$ cat src/rtl/group_serial_adder.sv
// group_serial_adder: multi-cycle adder/subtractor that processes GROUP bits
// per clock, LSB slice first, rippling the carry through a register between
// slices. A WIDTH-bit result is ready after WIDTH/GROUP RUN cycles and is
// announced by a one-cycle done pulse.
module group_serial_adder #(
  parameter int WIDTH = 16,
  parameter int GROUP = 4
) (
  input  logic             clk,
  input  logic             rst,
  input  logic             start,
  input  logic [WIDTH-1:0] x,
  input  logic [WIDTH-1:0] y,
  input  logic             c0,
  input  logic             sub,
  output logic             busy,
  output logic             done,
  output logic [WIDTH-1:0] s,
  output logic             cout,
  output logic             ovf
);

  localparam int N     = WIDTH / GROUP;
  localparam int IDX_W = (N > 1) ? $clog2(N) : 1;
  localparam logic [IDX_W-1:0] LAST = IDX_W'(N - 1);

  localparam logic [1:0] IDLE = 2'd0;
  localparam logic [1:0] RUN  = 2'd1;
  localparam logic [1:0] DONE = 2'd2;

  logic [1:0]       state;
  // a_reg doubles as the result accumulator: operand bits shift out at the
  // bottom while finished sum slices shift in at the top.
  logic [WIDTH-1:0] a_reg;
  logic [WIDTH-1:0] b_reg;
  logic             carry;
  logic [IDX_W-1:0] idx;

  logic [GROUP:0]   slice;
  logic [WIDTH-1:0] a_next;
  logic             msb_cin;

  // Add the current low slice of both operands plus the registered carry.
  always_comb begin
    slice = {1'b0, a_reg[GROUP-1:0]} + {1'b0, b_reg[GROUP-1:0]}
          + {{GROUP{1'b0}}, carry};
  end

  // On the final slice the top operand bits sit in the low group, so the
  // carry into the MSB is recovered from the MSB sum bit.
  always_comb begin
    msb_cin = a_reg[GROUP-1] ^ b_reg[GROUP-1] ^ slice[GROUP-1];
  end

  generate
    if (GROUP == WIDTH) begin : g_single
      // Whole word in one slice: the accumulator is just the slice sum.
      always_comb a_next = slice[GROUP-1:0];
    end else begin : g_multi
      // Shift the new sum slice in at the top, drop the consumed operand bits.
      always_comb a_next = {slice[GROUP-1:0], a_reg[WIDTH-1:GROUP]};
    end
  endgenerate

  // Status flags decode straight from the state register, so an asynchronous
  // reset clears them in the same instant it clears the state.
  assign busy = (state == RUN);
  assign done = (state == DONE);

  // Control FSM, operand/carry datapath and registered result.
  // NOTE: every register here uses <= so all updates see pre-edge values.
  always_ff @(posedge clk or posedge rst) begin
    if (rst) begin
      state <= IDLE;
      a_reg <= '0;
      b_reg <= '0;
      carry <= 1'b0;
      idx   <= '0;
      s     <= '0;
      cout  <= 1'b0;
      ovf   <= 1'b0;
    end else begin
      case (state)
        IDLE: begin
          if (start) begin
            a_reg <= x;
            b_reg <= sub ? ~y : y;
            carry <= sub ? 1'b1 : c0;
            idx   <= '0;
            state <= RUN;
          end
        end
        RUN: begin
          a_reg <= a_next;
          b_reg <= b_reg >> GROUP;
          carry <= slice[GROUP];
          idx   <= idx + IDX_W'(1);
          if (idx == LAST) begin
            s     <= a_next;
            cout  <= slice[GROUP];
            ovf   <= msb_cin ^ slice[GROUP];
            state <= DONE;
          end
        end
        DONE:    state <= IDLE;
        default: state <= IDLE;
      endcase
    end
  end

endmodule

$ cat config.mk
export PLATFORM = asap7
export DESIGN_NAME = group_serial_adder
export DESIGN_NICKNAME = d
export VERILOG_FILES = /design/src/rtl/group_serial_adder.sv
export SDC_FILE = /design/constraint.sdc
export NUM_CORES = 1
export LEC_CHECK = 0
export BUFFER_PORTS_ARGS = -buffer_cell BUFx2_ASAP7_75t_R
export CAP_MARGIN = 10
export CORE_MARGIN = 3
export CORE_UTILIZATION = 50
export CORNER = BC
export DETAILED_ROUTE_END_ITERATION = 7
export GPL_ROUTABILITY_DRIVEN = 0
export GPL_TIMING_DRIVEN = 1
export PLACE_DENSITY = 0.72
export SLEW_MARGIN = 20
export SYNTH_ARGS = -nofsm -noshare
export SYNTH_HDL_FRONTEND = slang
export SYNTH_SLANG_ARGS = --single-unit
export TNS_END_PERCENT = 10
$ cat constraint.sdc
# times in ps, capacitances in fF
create_clock -name clk -period 220 [get_ports clk]
set_clock_uncertainty 5 [all_clocks]
set_input_delay 44 -clock clk [delete_from_list [all_inputs] [get_ports clk]]
set_output_delay 44 -clock clk [all_outputs]
set_load 2 [all_outputs]
Yosys cells after proc, flatten, opt, wreduce, memory -nomap -nowiden. Cells that the tools add are included. Widths: inputs -> output; s select.

Input port bits: 37. Logic and storage cells: 38. Register bits after elaboration: 55. Output and inout port bits: 20.

Add/sub/neg operators: 3. Reduce and logical (&&, ||, !) cells: 5. Equal/unequal tests: 5. Mux-type cells: 13. Bitwise gates (word level): 4.

Operators with widths (count): $pmux 16 s2 (2); $mux 16 (3); $not 16->16 (1); $pmux 2 s2 (2); $mux 2 (3); $reduce_and 2->1 (3); $add 4x4->5 (1); $add 5x1->5 (1); $eq 2x2->1 const B (2); $xor 1x1->1 (3); $add 2x1->2 const B (1); $eq 2x1->1 const B (1); $logic_not 2->1 (1); $mux 1 (2); $ne 2x1->1 const B (1); $ne 2x2->1 const B (1); $pmux 1 s2 (1); $reduce_bool 2->1 (1).

Logic depth before layout (Yosys ltp). Gate-level depths: netlist (run 1).

Word-level depth: 4. Gate-level depth with buffers: 8.

Worst setup path after synthesis (run 1). OpenSTA, ideal clock, no wires.

Path type: register -> register. From: register a_reg[0]. To: register ovf. Required time: 200.4 ps. Library setup time: 14.6 ps. Buffers on the path: 0. Setup slack: 7.1 ps. Arrival: 193.2 ps. Cell stages (with the launch flop): 9. Cell sequence: DFFASRHQNx1 > INVx1 > FAx1 > INVx1 > FAx1 > MAJx2 > MAJx2 > XOR2x2 > OA21x2.

Longest elaborated chain between the ends: 4.

Ends and longest elaborated chain: start, declared (RTL line 34) `logic [WIDTH-1:0] a_reg;`; start signal, assigned (RTL line 94) `a_reg <= a_next;`; $add 4x4->5 (*) (RTL line 45) `slice = {1'b0, a_reg[GROUP-1:0]} + {1'b0, b_reg[GROUP-1:0]}`; $add 5x1->5 (*) (RTL line 46) `+ {{GROUP{1'b0}}, carry};`; $xor 1x1->1 (RTL line 52) `msb_cin = a_reg[GROUP-1] ^ b_reg[GROUP-1] ^ slice[GROUP-1];`; $xor 1x1->1 (*) (RTL line 101) `ovf <= msb_cin ^ slice[GROUP];`; end signal, assigned (RTL line 101); end, declared (RTL line 20) `output logic ovf`.

Every way passes the cells marked *; elsewhere a longest branch is shown, timed or not. A chain may end at the register's enable or synchronous reset.

Worst setup path after layout (run 1). Ends and elaborated chain as after synthesis.

==> run summary, run 1 <==
status - finished, violations left
failing checks - negative setup slack
largest net degree at the start of global routing - 34
CTS max path bufs - 2
DR WL/cell - 1.88 um
flop-to-flop setup slack - -1 ps
Bufs and invs on worst path - 2
worst skew pair latency - 45 ps
Core Area - 82.8 um2
placed cells - 455
htree depth - 2
gr usage total - 4.53%
sequential share of power - 35.1%
CP required - 247 ps
crit path max-delay cell type - DFFASRHQNx1
critical path arrival - 248 ps
Pwr Density - 42200 nW/um2
Peak VDD IR - 11.1 mV
via count - 2909
Switching Share - 39.1%
vias in the first global route - 2652
Mapped Area - 43.9 um2
FP Rows - 33
crit-path cells - INVx2 -> FAx1 -> INVx1 -> FAx1 -> MAJx2 -> MAJx2 -> XOR2x2 -> OA21x2
combinational power share - 56.5%
Startpoint Class - register
vias per cell - 6.24
crit-path max FO - 3
die span in x - 15.4 um
Net Sw Power - 861 uW
ANT nets after route - 0
Filler Cell Count - 476
total internal power - 1340 uW
worst r2r dst - ovf
Slew HR - 75.6%
RR Startpoint - a_reg[0]
Max-cap violations - 0
syn_area_per_cell - 0.152 um2
total gr overflow - 0
Worst Setup End Kind - register
Final Hold Fails - 0
fin crit period - 221 ps
num ports - 57
drt first pass iters - 3
yosys warns - 1
Tcrit/Tclk final - 101%
Hold WC Path Type - in -> async
routed wire length on M3 - 379 um
P&R area growth vs syn - 19.0%
Post-DP HPWL - 687 um
Post-Layout Cell Count - 466
WL M4 - 83 um
Yosys cell types - 32
fmax - 4510 MHz
nets - 438
CTS tree - built
clock share of power - 8.4%
worst setup margin - -1.49 ps
RSZ-0062 raised after global routing - true
minimum hold slack - 4.69 ps
FF-to-FF path depth - 8
DRC - 0
fraction of layout cells with a size suffix above 1 - 36.5%
# port buffers - 56
#FFs+latches synth - 55
Initial Util - 53.0%
First DRT Iteration DRCs - 59
die height - 15.4 um
Top Family by Delay on Critical Path - adder cells
Num CTS Buffers - 5
Max Transition Viols Final - 0
Syn Inst Count - 288
die area - 236 um2
Antenna diodes - 0
Clk pin slew, worst setup/hold paths - 37 ps
Total Routed Length - 874 um
Crit Path Category - reg -> reg
Clock Sinks - 55
WL M2 - 324 um
post-synthesis sequential area ratio - 47.5%
register area - 20.8 um2
final setup vio count - 1
root buf cell - BUFx2
first-pass GRT wire length - 1.37 mm
Leak - 0.0249 uW
CP peak stage delay - 51 ps
Worst-Margin Slew - 78.1 ps
multi-input logic area - 18.2 um2
-- cell families after synthesis --
kind of cell / synth area share (%)
AO/OA/AOI/OAI: 22.2
XOR/XNOR: 7.68
adder cells (fa/ha/maj): 2.13
buffers and inverters: 10.8
flip-flops: 47.5
other: 0.0997
AND/OR/NAND/NOR: 9.54
-- final cells by class --
class | count | share of cell area [%]
Timing Repair Buffer | 67 | 10.0
Clock inverter | 2 | 0.363
Inverter | 59 | 5.42
Tie cell | 55 | 4.61
Clock buffer | 6 | 1.03
Multi-Input combinational cell | 156 | 34.9
Tap cell | 66 | 3.69
Sequential cell | 55 | 40.0
-- timing repair --
action,4_1_cts,5_1_grt
gates resized for setup,3,4
pin swaps,2,2
setup buffers,4,0
endpoints found under the setup margin,4,4
hold buffers,0,0
-- layout by cell type (no fill, tap or decap), types with 9 or more instances in the layout --
master,n
AO22x1,24
DFFASRHQNx1,55
INVx1,53
OA211x2,15
BUFx2,60
AOI21x1,15
XOR2x2,18
BUFx3,9
OR3x1,16
NAND2x1,19
OA21x2,19
TIEHIx1,55
-- cell usage after synthesis (all sizes together) --
cell       instances  area [um2]
XNOR2              3       0.481
AO21               2       0.175
AO22              24        3.15
OR2                1       0.175
AOI21             15        1.75
OR3               16        1.40
BUF               17        1.98
INV               59        2.77
AO32               4       0.467
DFFASRHQN         55        20.8
OAI21              3       0.350
OA21              19        1.94
NAND2             20        1.81
FA                 2       0.408
AO221              1       0.146
AND3               3       0.262
NOR2               1      0.0875
OA211             15        1.75
XOR2              18        2.89
AND4               1       0.102
TIEHI              1      0.0437
AND2               4       0.350
MAJ                4       0.525
-- layer usage --
| layer | vias up | share of wire [%] | GRT usage, % |
|---|---|---|---|
| M3 | 162 | 43 | 7.76 |
| M4 | 45 | 9.5 | 2.06 |
| M2 | 1596 | 37 | 9.89 |
| M5 | 0 | 9.8 | 2.68 |
| M7 | - | 0 | 0 |
| M1 | 1106 | - | - |
| M6 | 0 | 0 | 0 |
-- stage by stage --
step	worst slack (ps)	area, um2	total power [uW]	setup TNS, ps	utilization, %
final	-1.49	52.2	2200	-1.49	63.1
after global placement	6.82	51.1	2000	0	61.7
after detailed placement	3.66	51.1	2010	0	61.7
after floorplan	7.13	46.2	1870	0	-
after global routing	-8.45	52.2	2290	-21.5	63.1
after CTS	-1.56	52.1	2210	-1.56	63.0
-- power by group through the flow --
| stage | clock network (uW) | logic (uW) | registers (uW) |
|---|---|---|---|
| final | 185 | 1240 | 773 |
| after global routing | 198 | 1310 | 786 |
| after CTS | 188 | 1250 | 772 |
| after detailed placement | 0 | 1220 | 788 |
| after global placement | 0 | 1210 | 786 |
| after floorplan | 0 | 1100 | 770 |
-- how the worst max path moves through the flow --
stage / startpoint / end / slack (ps) / cells past startpoint
6_report: a_reg[0] / ovf / -1 / 8
5_1_grt: a_reg[0] / ovf / -8 / 8
4_1_cts: carry / ovf / -2 / 8
3_5_place_dp: a_reg[0] / ovf / 4 / 8
3_3_place_gp: a_reg[0] / ovf / 7 / 8
2_1_floorplan: a_reg[0] / ovf / 7 / 8
No activity file was read; power rests on OpenSTA's default activity.
==> inputs of run 2 (changes only) <==
Settings changed: ABC_AREA set to 1.
==> run summary, run 2 <==
CTS max path bufs - 2 (unchanged)
minimum hold slack - 6.81 ps (+2.12 ps)
Worst Setup End Kind - output pin
Clk pin slew, worst setup/hold paths - 35 ps (-3 ps)
top-count cell post-synth - DFFASRHQNx1
Fin Setup TNS - 0 ps (+1.49 ps)
Mapped Area - 44.7 um2 (+1.9%)
multi-input logic area - 19.6 um2 (+7.6%)
top cells by area, synth - DFFASRHQNx1, AO21x1, NOR2x1
Final Hold Fails - 0 (unchanged)
Syn Inst Count - 309 (+7.3%)
WL M2 - 327 um (+0.93%)
register area - 20.8 um2 (unchanged)
die area - 239 um2 (+1.1%)
htree depth - 2 (unchanged)
most frequent cells in the layout - BUFx2, DFFASRHQNx1, TIEHIx1
final setup vio count - 0 (-1)
total gr overflow - 0 (unchanged)
Max-cap violations - 0 (unchanged)
via count - 3020 (+3.8%)
nets - 458 (+4.6%)
Compound-Gate Fraction of Synth Area - 22.7% (+0.48 points)
CP required - 171 ps (-76 ps)
commonest non-fill, non-tap cell in the layout - BUFx2
commonest cells in the netlist - DFFASRHQNx1, INVx1, AO21x1, NOR2x1, XOR2x2
Total Routed Length - 918 um (+5.0%)
Filler Cell Count - 470 (-1.3%)
worst skew pair latency - 43 ps (-2 ps)
Startpoint Class - register
die height - 15.5 um (+0.57%)
Post-DP HPWL - 699 um (+1.8%)
Simple-Gate Fraction of Synth Area - 13.5% (+3.9 points)
fmax - 4710 MHz (+4.2%)
vias in the first global route - 2805 (+5.8%)
CP peak stage delay - 51 ps (about the same)
Tcrit/Tclk final - 96.6% (-4.1 points)
Net Sw Power - 979 uW (+14%)
# port buffers - 56 (unchanged)
critical path arrival - 163 ps (-85 ps)
Switching Share - 41.4% (+2.3 points)
FP Rows - 34 (+3.0%)
Clock Sinks - 55 (unchanged)
num ports - 57 (unchanged)
sequential share of power - 33.5% (-1.6 points)
WL M4 - 92 um (+11%)
largest net degree at the start of global routing - 56 (+65%)
Final Power - 2360 uW (+7.4%)
Hold WC Path Type - in -> reg
Max Transition Viols Final - 0 (unchanged)
Worst-Margin Slew - 137 ps (+58.4 ps)
first-pass GRT wire length - 1.43 mm (+5.1%)
Core Area - 86.3 um2 (+4.2%)
dpl ws - 25.1 ps (+21.4 ps)
worst setup margin - 7.52 ps (+9.01 ps)
Leak - 0.0244 uW (-2.0%)
crit-path cells - INVx2 -> NOR2x2 -> BUFx12f -> BUFx2
ANT nets after route - 0 (unchanged)
Top FF cell, synth - DFFASRHQNx1
RSZ-0062 raised after global routing - false
share of the synthesized area in the top cell type - 46.7% (-0.87 points)
post-synthesis sequential area ratio - 46.7% (-0.87 points)
Num CTS Buffers - 5 (unchanged)
area share of fa/ha/maj cells after synthesis - 0.914% (-1.2 points)
largest family of logic cells by synthesized area - compound AO/OA/AOI/OAI gates
Peak VDD IR - 12.1 mV (+9.1%)
clock share of power - 8.3% (about the same)
crit-path max FO - 33 (+30)
yosys warns - 1 (unchanged)
fraction of layout cells with a size suffix above 1 - 30.5% (-6.0 points)
crit path max-delay cell type - DFFASRHQNx1
CTS tree - built
Util after Layout - 61.9% (-1.1 points)
Slew HR - 57.3% (-18 points)
Bufs and invs on worst path - 3 (+1)
hold buffers post-CTS - 0 (unchanged)
fin crit period - 212 ps (-9.01 ps)
DRC - 0 (unchanged)
gr usage total - 4.59% (+0.060 points)
drt first pass iters - 4 (+1)
Crit Path Category - reg -> out
P&R area growth vs syn - 19.6%
First DRT Iteration DRCs - 61 (+3.4%)
total internal power - 1390 uW (+3.3%)
asr flop ratio synth - 100% (unchanged)
Initial Util - 51.8% (-1.2 points)
Pwr Density - 44300 nW/um2 (+4.9%)
cell taking the most area after synthesis - DFFASRHQNx1
Yosys cell types - 27 (-16%)
routed wire length on M3 - 429 um (+13%)
post-synthesis xor/xnor area fraction - 6.82% (-0.86 points)
status - completed
syn_area_per_cell - 0.145 um2 (-5.1%)
vias per cell - 6.20 (-0.66%)
#FFs+latches synth - 55 (unchanged)
combinational power share - 58.3% (+1.8 points)
Top Family by Delay on Critical Path - buffers and inverters
DR WL/cell - 1.89 um (+0.51%)
Antenna diodes - 0 (unchanged)
die span in x - 15.5 um (+0.57%)
root buf cell - BUFx2
run 2: final timing paths:
| path | startpoint | end | slack (ps) | cells past startpoint |
|---|---|---|---|---|
| min in group asynchronous | rst | s[3] | 21 | 3 |
| hold / removal | x[3] | a_reg[3] | 7 | 3 |
| setup / recovery | state[1] | busy | 8 | 4 |
| hold reg to reg | b_reg[7] | b_reg[7] | 35 | 1 |
| setup reg to reg | b_reg[0] | ovf | 16 | 8 |
| max in group asynchronous | rst | cout | 149 | 3 |
run 2: kinds of logic after synthesis:
kind of cell,count (synthesis)
xor gates and xnor gates,19
DFF,55
AOI/OAI and AO/OA,91
other,1
buffers and inverters,73
and+or+nand+nor,68
adders and majority gates,2
run 2: per-stage QoR:
step / cells / area (um2)
after CTS: 485 / 53.1
after detailed placement: 477 / 52.3
after global placement: 477 / 52.3
final: 487 / 53.4
after floorplan: 363 / 47.0
after global routing: 487 / 53.4
run 2: repair_timing:
action                                 4_1_cts  5_1_grt
setup endpoints to repair                    1        1
gates cloned                                 0        0
endpoints found under the hold margin        0        0
resized for setup                            0        2
setup buffers                                1        2
run 2: cell type report:
type,count,share of cell area (%)
well taps,68,3.71
repair buffers,68,10.2
clock buffers,7,1.45
multi-input cells,180,36.7
flip-flops and latches,55,39.0
tie cells,55,4.50
inverters,54,4.48
run 2: power groups by stage:
stage / Clock [uW] / Combinational (uW) / Sequential, uW
after floorplan: 0 / 1190 / 775
after global placement: 0 / 1340 / 803
after detailed placement: 0 / 1350 / 806
after CTS: 198 / 1360 / 792
after global routing: 207 / 1450 / 803
final: 196 / 1380 / 791
run 2: worst register-to-register path, stage delays in order, from the launching register on:
cell and delay (ps):
DFFASRHQNx1 50, INVx1 14, FAx1 23, INVx1 13, FAx1 26, NOR2x1 16
OAI21x1 20, OAI21x1 12, OAI21x1 11
run 2: routing by layer:
layer / track usage, % / part of all wire [%] / vias to the layer above
M4: 1.97 / 10 / 47
M6: 0 / 0 / 0
M7: 0 / 0 / -
M3: 8.30 / 47 / 175
M1: - / - / 1146
M2: 9.71 / 36 / 1650
M5: 2.58 / 7.4 / 2
==> inputs of run 3 (changes only) <==
Settings changed: PLACE_DENSITY 0.72 to 0.76, RECOVER_POWER set to 25.
==> run summary, run 3 (synthesized netlist as in run 2, its figures left out) <==
status - completed
Num CTS Buffers - 5 (unchanged)
most frequent cells in the layout - BUFx2, DFFASRHQNx1, TIEHIx1
drt first pass iters - 4 (unchanged)
crit-path max FO - 17 (-48%)
via count - 2960 (-2.0%)
die span in x - 15.5 um (unchanged)
fmax - 4690 MHz (-0.44%)
crit-path cells - INVx2 -> NOR2x2 -> BUFx6f -> BUFx2
Worst-Margin Slew - 183 ps (+46.2 ps)
Total Routed Length - 926 um (+0.87%)
hold buffers post-CTS - 0 (unchanged)
Final Hold Fails - 0 (unchanged)
Crit Path Category - reg -> out
vias per cell - 6.05 (-2.4%)
Tcrit/Tclk final - 97.0% (+0.43 points)
Max-cap violations - 0 (unchanged)
die height - 15.5 um (unchanged)
Startpoint Class - register
Post-DP HPWL - 718 um (+2.6%)
fin crit period - 213 ps (+0.937 ps)
Pwr Density - 44300 nW/um2 (about the same)
Slew HR - 42.9% (-14 points)
DR WL/cell - 1.89 um (+0.46%)
Clock Sinks - 55 (unchanged)
Leak - 0.0242 uW (-0.54%)
Peak VDD IR - 13.4 mV (+11%)
critical path arrival - 164 ps (about the same)
Top Family by Delay on Critical Path - buffers and inverters
die area - 239 um2 (unchanged)
Placed Area - 52.2 um2 (about the same)
fraction of layout cells with a size suffix above 1 - 30.9% (+0.33 points)
DRC - 0 (unchanged)
Max Transition Viols Final - 0 (unchanged)
Bufs and invs on worst path - 3 (unchanged)
P&R area growth vs syn - 19.5% (about the same)
Core Area - 86.3 um2 (unchanged)
First DRT Iteration DRCs - 84 (+38%)
fin area - 53.4 um2 (about the same)
nets - 459 (+0.22%)
first-pass GRT wire length - 1.46 mm (+1.7%)
largest net degree at the start of global routing - 56 (unchanged)
num ports - 57 (unchanged)
CP required - 171 ps (about the same)
gr usage total - 4.67% (+0.084 points)
CTS tree - built
vias in the first global route - 2846 (+1.5%)
root buf cell - BUFx2
FP Rows - 34 (unchanged)
Worst Setup End Kind - output pin
CTS max path bufs - 2 (unchanged)
commonest non-fill, non-tap cell in the layout - BUFx2
total gr overflow - 0 (unchanged)
Util after Layout - 61.9% (about the same)
Antenna diodes - 0 (unchanged)
Clk pin slew, worst setup/hold paths - 36 ps (+2 ps)
final setup vio count - 0 (unchanged)
Initial Util - 51.8% (unchanged)
ANT nets after route - 0 (unchanged)
CP peak stage delay - 51 ps (about the same)
worst skew pair latency - 44 ps (about the same)
crit path max-delay cell type - DFFASRHQNx1
htree depth - 2 (unchanged)
# port buffers - 56 (unchanged)
Hold WC Path Type - in -> reg
Final Power - 2360 uW (about the same)
-- run 3: cell types whose count changed in the layout (fill, tap and decap cells not counted) --
| cell | previous run | this run |
|---|---|---|
| BUFx12f | 1 | 0 |
| BUFx3 | 9 | 10 |
| BUFx2 | 61 | 62 |
| INVx3 | 0 | 1 |
-- run 3: metrics by stage --
step | hold slack (ps) | setup TNS, ps | worst slack, ps | instances
2_1_floorplan | 32.1 | 0 | 15.6 | 363
3_3_place_gp | 33.4 | 0 | 31.4 | 478
3_5_place_dp | 33.4 | 0 | 24.4 | 478
4_1_cts | 5.65 | 0 | 2.04 | 488
5_1_grt | 2.83 | -1.45 | -1.45 | 489
6_report | 5.68 | 0 | 6.59 | 489
-- run 3: layout make-up --
type                            instances  area (um2)
Tie cell                               55        2.41
Clock buffer                            7       0.773
Fill cell                             450        32.9
Sequential cell                        55        20.8
Multi-Input combinational cell        180        19.6
Timing Repair Buffer                   69        5.32
Tap cell                               68        1.98
Clock inverter                          1      0.0729
Inverter                               54        2.39
-- run 3: path summary, 6_finish.rpt --
check                           startpoint        end  slack [ps]  cells past startpoint
worst min register to register    b_reg[5]   b_reg[5]          35                      1
worst max register to register    b_reg[0]        ovf          17                      8
max in group asynchronous              rst       cout         130                      3
worst min-delay path                 x[15]  a_reg[15]           6                      3
worst max-delay path              state[1]       busy           7                      4
min in group asynchronous              rst       s[9]          42                      3
-- run 3: where the power goes --
group	internal [uW]	switching (uW)	total (uW)
clock network	85.6	118	203
logic	650	716	1370
registers	646	146	792
total	1380	980	2360
-- run 3: timing repair --
action / in CTS / in global routing
setup buffers: 2 / 1
hold endpoints to repair: 0 / 0
resized for setup: 1 / 1
endpoints found under the setup margin: 1 / 1
-- run 3: tightest hold or removal path, delay by kind of cell --
family / cells / cell delay, ps
AOI/OAI and AO/OA: 2 / 15
buffers and inverters: 1 / 11
-- run 3: layer usage --
layer | track usage [%] | up-vias | routed length (um)
M7 | 0 | - | 0
M6 | 0 | 0 | 0
M5 | 2.91 | 0 | 89
M4 | 2.31 | 42 | 92
M3 | 8.52 | 143 | 423
M2 | 9.29 | 1626 | 320
M1 | - | 1149 | -
